--- src/rtl/math_expr_pkg.sv ---
// rtl/math_expr_pkg.sv - shared constants, result-width helper and tag type for math_expr_sched
// Purpose: pipeline latency, result width function and the tag-pipe entry type.
// Ports: none (package).
package math_expr_pkg;

  // Latency of the math_expression core, start to valid.
  localparam int LAT = 4;

  // Tag id field is sized for the largest supported requester count (16).
  localparam int TAG_IDW = 4;

  // Result width of the core for operand width w.
  function automatic int qw(input int w);
    return 2 * w + 4;
  endfunction

  typedef struct packed {
    logic               v;
    logic [TAG_IDW-1:0] id;
  } tag_t;

endpackage

--- src/rtl/math_expr_sched_rr_arbiter.sv ---
// rtl/math_expr_sched_rr_arbiter.sv - combinational round-robin arbiter
// Purpose: pick the first requester at or after ptr, wrapping modulo NREQ.
// Ports:
//   req     per-requester request
//   ptr     highest-priority index this cycle
//   en      grant enable
//   gnt     one-hot grant (zero when en low or no request)
//   winner  index of the granted requester (0 when no grant)
module rr_arbiter #(
  parameter int NREQ = 4,
  parameter int IDW  = $clog2(NREQ)
) (
  input  logic [NREQ-1:0] req,
  input  logic [IDW-1:0]  ptr,
  input  logic            en,
  output logic [NREQ-1:0] gnt,
  output logic [IDW-1:0]  winner
);

  logic found;

  // Two ascending passes: indices >= ptr first, then the wrapped ones below ptr.
  always_comb begin
    gnt    = '0;
    winner = '0;
    found  = 1'b0;
    for (int i = 0; i < NREQ; i++) begin
      if (en && !found && req[i] && (IDW'(i) >= ptr)) begin
        found  = 1'b1;
        gnt[i] = 1'b1;
        winner = IDW'(i);
      end
    end
    for (int i = 0; i < NREQ; i++) begin
      if (en && !found && req[i] && (IDW'(i) < ptr)) begin
        found  = 1'b1;
        gnt[i] = 1'b1;
        winner = IDW'(i);
      end
    end
  end

endmodule

--- src/rtl/math_expression.sv ---
// rtl/math_expression.sv - 4-stage pipeline computing q = ((3c+1)(a-b) - 4d) >>> 1
// Purpose: shared arithmetic core; one operand set accepted per cycle, result LAT cycles later.
// Ports:
//   clk             clock
//   rst             synchronous active-high reset
//   start           operand set valid this cycle
//   a, b, c, d      signed W-bit operands
//   valid           result strobe, LAT cycles after start
//   q               signed QW-bit result
module math_expression
  import math_expr_pkg::*;
#(
  parameter int W  = 32,
  parameter int QW = qw(W)
) (
  input  logic                 clk,
  input  logic                 rst,
  input  logic                 start,
  input  logic signed [W-1:0]  a,
  input  logic signed [W-1:0]  b,
  input  logic signed [W-1:0]  c,
  input  logic signed [W-1:0]  d,
  output logic                 valid,
  output logic signed [QW-1:0] q
);

  // Stage 1: a-b needs W+1 bits, 3c+1 and 4d need W+2 bits.
  logic signed [W:0]     diff1;
  logic signed [W+1:0]   tc1;
  logic signed [W+1:0]   d4_1;
  // Stage 2: product of W+2 and W+1 bit signed values fits 2W+3 bits.
  logic signed [2*W+2:0] prod2;
  logic signed [W+1:0]   d4_2;
  // Stage 3: difference fits QW = 2W+4 bits.
  logic signed [QW-1:0]  s3;
  logic [2:0]            vpipe;

  always_ff @(posedge clk) begin
    if (rst) begin
      diff1 <= '0;
      tc1   <= '0;
      d4_1  <= '0;
      prod2 <= '0;
      d4_2  <= '0;
      s3    <= '0;
      q     <= '0;
      vpipe <= '0;
      valid <= 1'b0;
    end else begin
      diff1 <= (W+1)'(a) - (W+1)'(b);
      tc1   <= ((W+2)'(c) <<< 1) + (W+2)'(c) + (W+2)'(1);
      d4_1  <= (W+2)'(d) <<< 2;
      prod2 <= (2*W+3)'(tc1) * (2*W+3)'(diff1);
      d4_2  <= d4_1;
      s3    <= QW'(prod2) - QW'(d4_2);
      q     <= s3 >>> 1;
      vpipe <= {vpipe[1:0], start};
      valid <= vpipe[2];
    end
  end

endmodule

--- src/rtl/math_expr_sched.sv ---
// rtl/math_expr_sched.sv - round-robin scheduler sharing one math_expression core among NREQ requesters
// Purpose: grants one operand set per cycle, tags it with the requester index, routes the result back.
// Ports:
//   clk, reset            clock; asynchronous active-low reset
//   en                    grant enable
//   req                   per-requester request, held until granted
//   op_a..op_d            packed operands, slice i belongs to requester i
//   gnt                   one-hot combinational grant
//   rsp_valid             one-hot one-cycle result strobe
//   rsp_q, rsp_id         result and its owner index (zero when no result)
//   inflight, busy        issued-but-unreturned count and its nonzero flag
//   err                   sticky tag/core valid mismatch
module math_expr_sched
  import math_expr_pkg::*;
#(
  parameter int W    = 32,
  parameter int NREQ = 4,
  parameter int IDW  = $clog2(NREQ)
) (
  input  logic                    clk,
  input  logic                    reset,
  input  logic                    en,
  input  logic [NREQ-1:0]         req,
  input  logic [NREQ*W-1:0]       op_a,
  input  logic [NREQ*W-1:0]       op_b,
  input  logic [NREQ*W-1:0]       op_c,
  input  logic [NREQ*W-1:0]       op_d,
  output logic [NREQ-1:0]         gnt,
  output logic [NREQ-1:0]         rsp_valid,
  output logic signed [qw(W)-1:0] rsp_q,
  output logic [IDW-1:0]          rsp_id,
  output logic [2:0]              inflight,
  output logic                    busy,
  output logic                    err
);

  localparam int QW = qw(W);

  // Core reset synchronizer: core stays in reset until two edges after release.
  logic [1:0] rst_sync;
  logic       core_rst;

  always_ff @(posedge clk or negedge reset) begin
    if (!reset) begin
      rst_sync <= '0;
    end else begin
      rst_sync <= {rst_sync[0], 1'b1};
    end
  end

  assign core_rst = ~rst_sync[1];

  logic [IDW-1:0] rr_ptr;
  logic [IDW-1:0] winner;
  logic           arb_en;
  logic           transfer;

  assign arb_en = en & ~core_rst;

  rr_arbiter #(
    .NREQ (NREQ),
    .IDW  (IDW)
  ) u_arb (
    .req    (req),
    .ptr    (rr_ptr),
    .en     (arb_en),
    .gnt    (gnt),
    .winner (winner)
  );

  assign transfer = |gnt;

  logic signed [W-1:0] sel_a, sel_b, sel_c, sel_d;

  always_comb begin
    sel_a = '0;
    sel_b = '0;
    sel_c = '0;
    sel_d = '0;
    for (int i = 0; i < NREQ; i++) begin
      if (gnt[i]) begin
        sel_a = op_a[i*W +: W];
        sel_b = op_b[i*W +: W];
        sel_c = op_c[i*W +: W];
        sel_d = op_d[i*W +: W];
      end
    end
  end

  logic                 core_valid;
  logic signed [QW-1:0] core_q;

  math_expression #(
    .W  (W),
    .QW (QW)
  ) u_core (
    .clk   (clk),
    .rst   (core_rst),
    .start (transfer),
    .a     (sel_a),
    .b     (sel_b),
    .c     (sel_c),
    .d     (sel_d),
    .valid (core_valid),
    .q     (core_q)
  );

  // Tag pipe tracks the core pipeline one-for-one; stage LAT-1 aligns with core valid.
  tag_t tags [LAT];
  tag_t last;
  logic retire;
  logic fire;
  logic mismatch;

  always_ff @(posedge clk or negedge reset) begin
    if (!reset) begin
      for (int i = 0; i < LAT; i++) begin
        tags[i] <= '0;
      end
    end else begin
      tags[0] <= '{v: transfer, id: TAG_IDW'(winner)};
      for (int i = 1; i < LAT; i++) begin
        tags[i] <= tags[i-1];
      end
    end
  end

  assign last   = tags[LAT-1];
  assign retire = last.v;
  // While the core is held in reset its valid is meaningless; ignore it.
  assign fire     = last.v & core_valid & ~core_rst;
  assign mismatch = (last.v != core_valid) & ~core_rst;

  assign rsp_valid = fire ? ({{(NREQ-1){1'b0}}, 1'b1} << last.id) : '0;
  assign rsp_id    = fire ? IDW'(last.id) : '0;
  assign rsp_q     = fire ? core_q : '0;

  always_ff @(posedge clk or negedge reset) begin
    if (!reset) begin
      rr_ptr   <= '0;
      inflight <= '0;
      err      <= 1'b0;
    end else begin
      if (transfer) begin
        rr_ptr <= (winner == IDW'(NREQ - 1)) ? '0 : winner + IDW'(1);
      end
      unique case ({transfer, retire})
        2'b10:   inflight <= inflight + 3'd1;
        2'b01:   inflight <= inflight - 3'd1;
        default: inflight <= inflight;
      endcase
      if (mismatch) begin
        err <= 1'b1;
      end
    end
  end

  assign busy = (inflight != 3'd0);

endmodule

--- config.mk ---
export PLATFORM = asap7
export DESIGN_NAME = math_expr_sched
export DESIGN_NICKNAME = d
export VERILOG_FILES = /design/src/rtl/math_expr_pkg.sv /design/src/rtl/math_expr_sched_rr_arbiter.sv /design/src/rtl/math_expression.sv /design/src/rtl/math_expr_sched.sv
export SDC_FILE = /design/constraint.sdc
export NUM_CORES = 2
export LEC_CHECK = 0
export ABC_AREA = 1
export BUFFER_PORTS_ARGS = -buffer_cell BUFx4_ASAP7_75t_R
export CAP_MARGIN = 20
export CORE_AREA = 1 1 45.6 79.2
export CORNER = TC
export DETAILED_ROUTE_END_ITERATION = 8
export DIE_AREA = 0 0 46.6 80.2
export MAX_ROUTING_LAYER = M5
export PLACE_DENSITY = 0.4
export SLEW_MARGIN = 40
export SYNTH_ARGS = -nofsm -noshare
export SYNTH_HDL_FRONTEND = slang
export SYNTH_SLANG_ARGS = --single-unit
--- constraint.sdc ---
# times in ps, capacitances in fF
create_clock -name clk -period 1510 [get_ports clk]
set_clock_uncertainty 10 [all_clocks]
set_input_delay 226.5 -clock clk [delete_from_list [all_inputs] [get_ports clk]]
set_output_delay 226.5 -clock clk [all_outputs]
set_load 5 [all_outputs]
==> results.toml <==
[detailed_routing]
via_count = 60400
routedWlPerCell_um = 2.81
drt_iter0_drc = 1505
wirelength_mm = 25.9
dr.pass1.iters = 6
drc = 0
antenna_left = 0
viasPerCell = 6.54

[clocking]
htreeDepth = 1
root_buffer = "BUFx16f"
cts_hold_buf = 0
postCtsSetupBuffers = 0
clk_path_buf_depth = 3
cts_resized = 0
clock_latency_ps = 91
cts_made_buffers = 21
clock-sinks = 355
clk_pin_slew_ps = 17
cts_tree = "built"

[logic_synthesis]
yosys_register_bits = 355
synth.cell_area_sq_um = 866
ys_types = 44
synth.yosys.seq_area_share_pct = 12.2
avgSynthCellArea_sq_um = 0.107
synthTopCellsByCount = "2,336 x INVx1, 1,522 x NOR2x1, 1,134 x FAx1"
synth_top_area_share_pct = 26.7
synth_top_cell_by_area = "FAx1"
synthArstFlopShare_pct = 5.63
ys.flop_type = "DFFHQNx1"
yosysMostFrequentCell = "INVx1"
syn-instance-count = 8060
synth_warnings = 1
synth.area.top_cells = "FAx1 27%, NOR2x1 15%, INVx1 12%"

[sta]
fin_crit_ps = 1218
setup_viol = 0
tightest_slew_ps = 192
fin_tns_setup_ps = 0
slew_headroom_pct = 39.9
rsz0062_at_grt = "false"
min_period_over_period_pct = 80.7
finalHoldViolations = 0
drv_slew = 0
clock.fmax_mhz = 821

[die]
coreArea_sq_um = 3480
dieArea_sq_um = 3740
die_h_um = 80.2
io_pins = 602
start_util_pct = 24.9
die_w_um = 46.6
rows = 289

[global_routing]
grt_usage_pct = 10.9
grt_max_degree = 77
grt_pass1_wl_mm = 38.1
overflow = 0
grt_pass1_vias = 61000

[critical_path]
crit_buf_inv = 8
worst_ep_required_time_ps = 1571
crit_arrival_ps = 1279
end_kind = "register"
worstSetupPathType = "reg2reg"
worst_setup_path_start_kind = "register"
ff2ff_setup_slack_ps = 292
cpMaxStageDelayCell = "INVx1"
crit_family = "adder cells"
critPathMaxFanout = 25
max_stage_delay_ps = 94

[layout]
final_layout_size_suffix_gt1_share_pct = 22.5
n_antenna_cell = 0
nets = 10200
area_growth_pct = 10.6

[run_status]
status = "completed"

[run]
maxCapViolCount = 0

[place]
dpl.hpwl_mm = 22.9
portBuffers = 601
gp_congestion = 0.678

[hold_path]
worstHoldPathType = "reg2reg"
-- per-layer routing --
layer	vias up	wire (um)	track usage, %
M7	-	0	-
M4	349	1660	1.73
M5	0	907	1.76
M3	2734	14700	20.1
M2	35700	8650	16.4
M6	0	0	-
M1	21700	-	-
-- final cells by class --
type                            instances  area [sq um]
Fill cell                           16600          2520
Multi-Input combinational cell       4993           630
Sequential cell                       355           106
Inverter                             2344           103
Timing Repair Buffer                  764          84.4
Tap cell                              723          21.1
Clock buffer                           23          9.19
Clock inverter                         14          2.95
Tie cell                               21         0.919
-- final timing paths --
| kind | from | endpoint | depth (start not counted) |
|---|---|---|---|
| max | u_core.diff1[0] | u_core.prod2[56] | 27 |
| min | u_core.d4_1[22] | u_core.d4_2[22] | 1 |
| max reg2reg | u_core.diff1[0] | u_core.prod2[56] | 27 |
| min reg2reg | u_core.d4_1[22] | u_core.d4_2[22] | 1 |
| max in group asynchronous | reset | tags[15] | 1 |
| min in group asynchronous | reset | last[0] | 1 |
-- worst register-to-register path, stage by stage, from the launching register on --
cell and delay (ps):
DFFHQNx2 89, BUFx3 52, INVx1 128, NOR2x1 31, OR3x1 61, FAx1 84
FAx1 71, INVx1 22, FAx1 39, INVx1 19, FAx1 56, INVx1 18
FAx1 43, INVx1 21, FAx1 43, INVx1 19, FAx1 91, XOR2x2 51
AO21x1 28, AO21x1 29, AO21x1 25, AO221x1 31, AOI21x1 13, INVx1 23
AO21x1 37, AO21x1 30, AOI21x1 13, OA21x2 26
-- logic make-up (layout without fill, tap and decap cells) --
family	after synthesis	in the layout	share of synthesized area (%)
AO/OA/AOI/OAI	1008	1008	12.8
buffers and inverters	2711	3145	15.0
AND/OR/NAND/NOR	2370	2370	24.4
other	1	21	0.00505
adder cells (fa/ha/maj)	1139	1139	26.8
flip-flops	355	355	12.2
XOR/XNOR	476	476	8.82
-- cell usage in the layout (no fill, tap or decap), drive strengths merged --
cell | synthesis | layout
AND2 | 405 | 405
AND3 | 124 | 124
AND4 | 7 | 7
AO21 | 329 | 329
AO22 | 13 | 13
AO221 | 101 | 101
AO32 | 68 | 68
AOI21 | 213 | 213
AOI22 | 7 | 7
AOI221 | 17 | 17
BUF | 367 | 787
CKINVDC | 0 | 6
DFFASRHQN | 20 | 20
DFFHQN | 335 | 335
FA | 1134 | 1134
INV | 2344 | 2352
MAJ | 5 | 5
NAND2 | 235 | 235
NAND3 | 21 | 21
NOR2 | 1527 | 1527
NOR3 | 10 | 10
OA21 | 146 | 146
OA211 | 7 | 7
OAI21 | 104 | 104
OAI22 | 3 | 3
OR2 | 9 | 9
OR3 | 21 | 21
OR4 | 11 | 11
TIEHI | 1 | 21
XNOR2 | 142 | 142
XOR2 | 334 | 334
-- flip-flops by register name (all words and copies together) (netlist names), 3 cells and up --
signal,count
u_core.d4_2,32
u_core.d4_1,32
u_core.tc1,34
inflight,3
u_core.vpipe,3
u_core.s3,67
u_core.q,67
tags,9
u_core.prod2,66
u_core.diff1,33
-- stage by stage --
| step | hold slack [ps] | util (%) | std cells | area (sq um) | worst slack [ps] |
|---|---|---|---|---|---|
| global placement | 37.2 | 26.9 | 9159 | 934 | 286 |
| finish | 27.5 | 27.5 | 9237 | 957 | 292 |
| CTS | 17.6 | 27.3 | 9208 | 949 | 307 |
| detailed placement | 36.9 | 26.9 | 9171 | 937 | 308 |
| floorplan | 35.1 | - | 8080 | 867 | 425 |
| global route | 28.9 | 27.5 | 9237 | 957 | 265 |
Power is left out: the tool's default activity adds up to more than one toggle a clock period on the data nets, which glitch-free logic cannot reach.
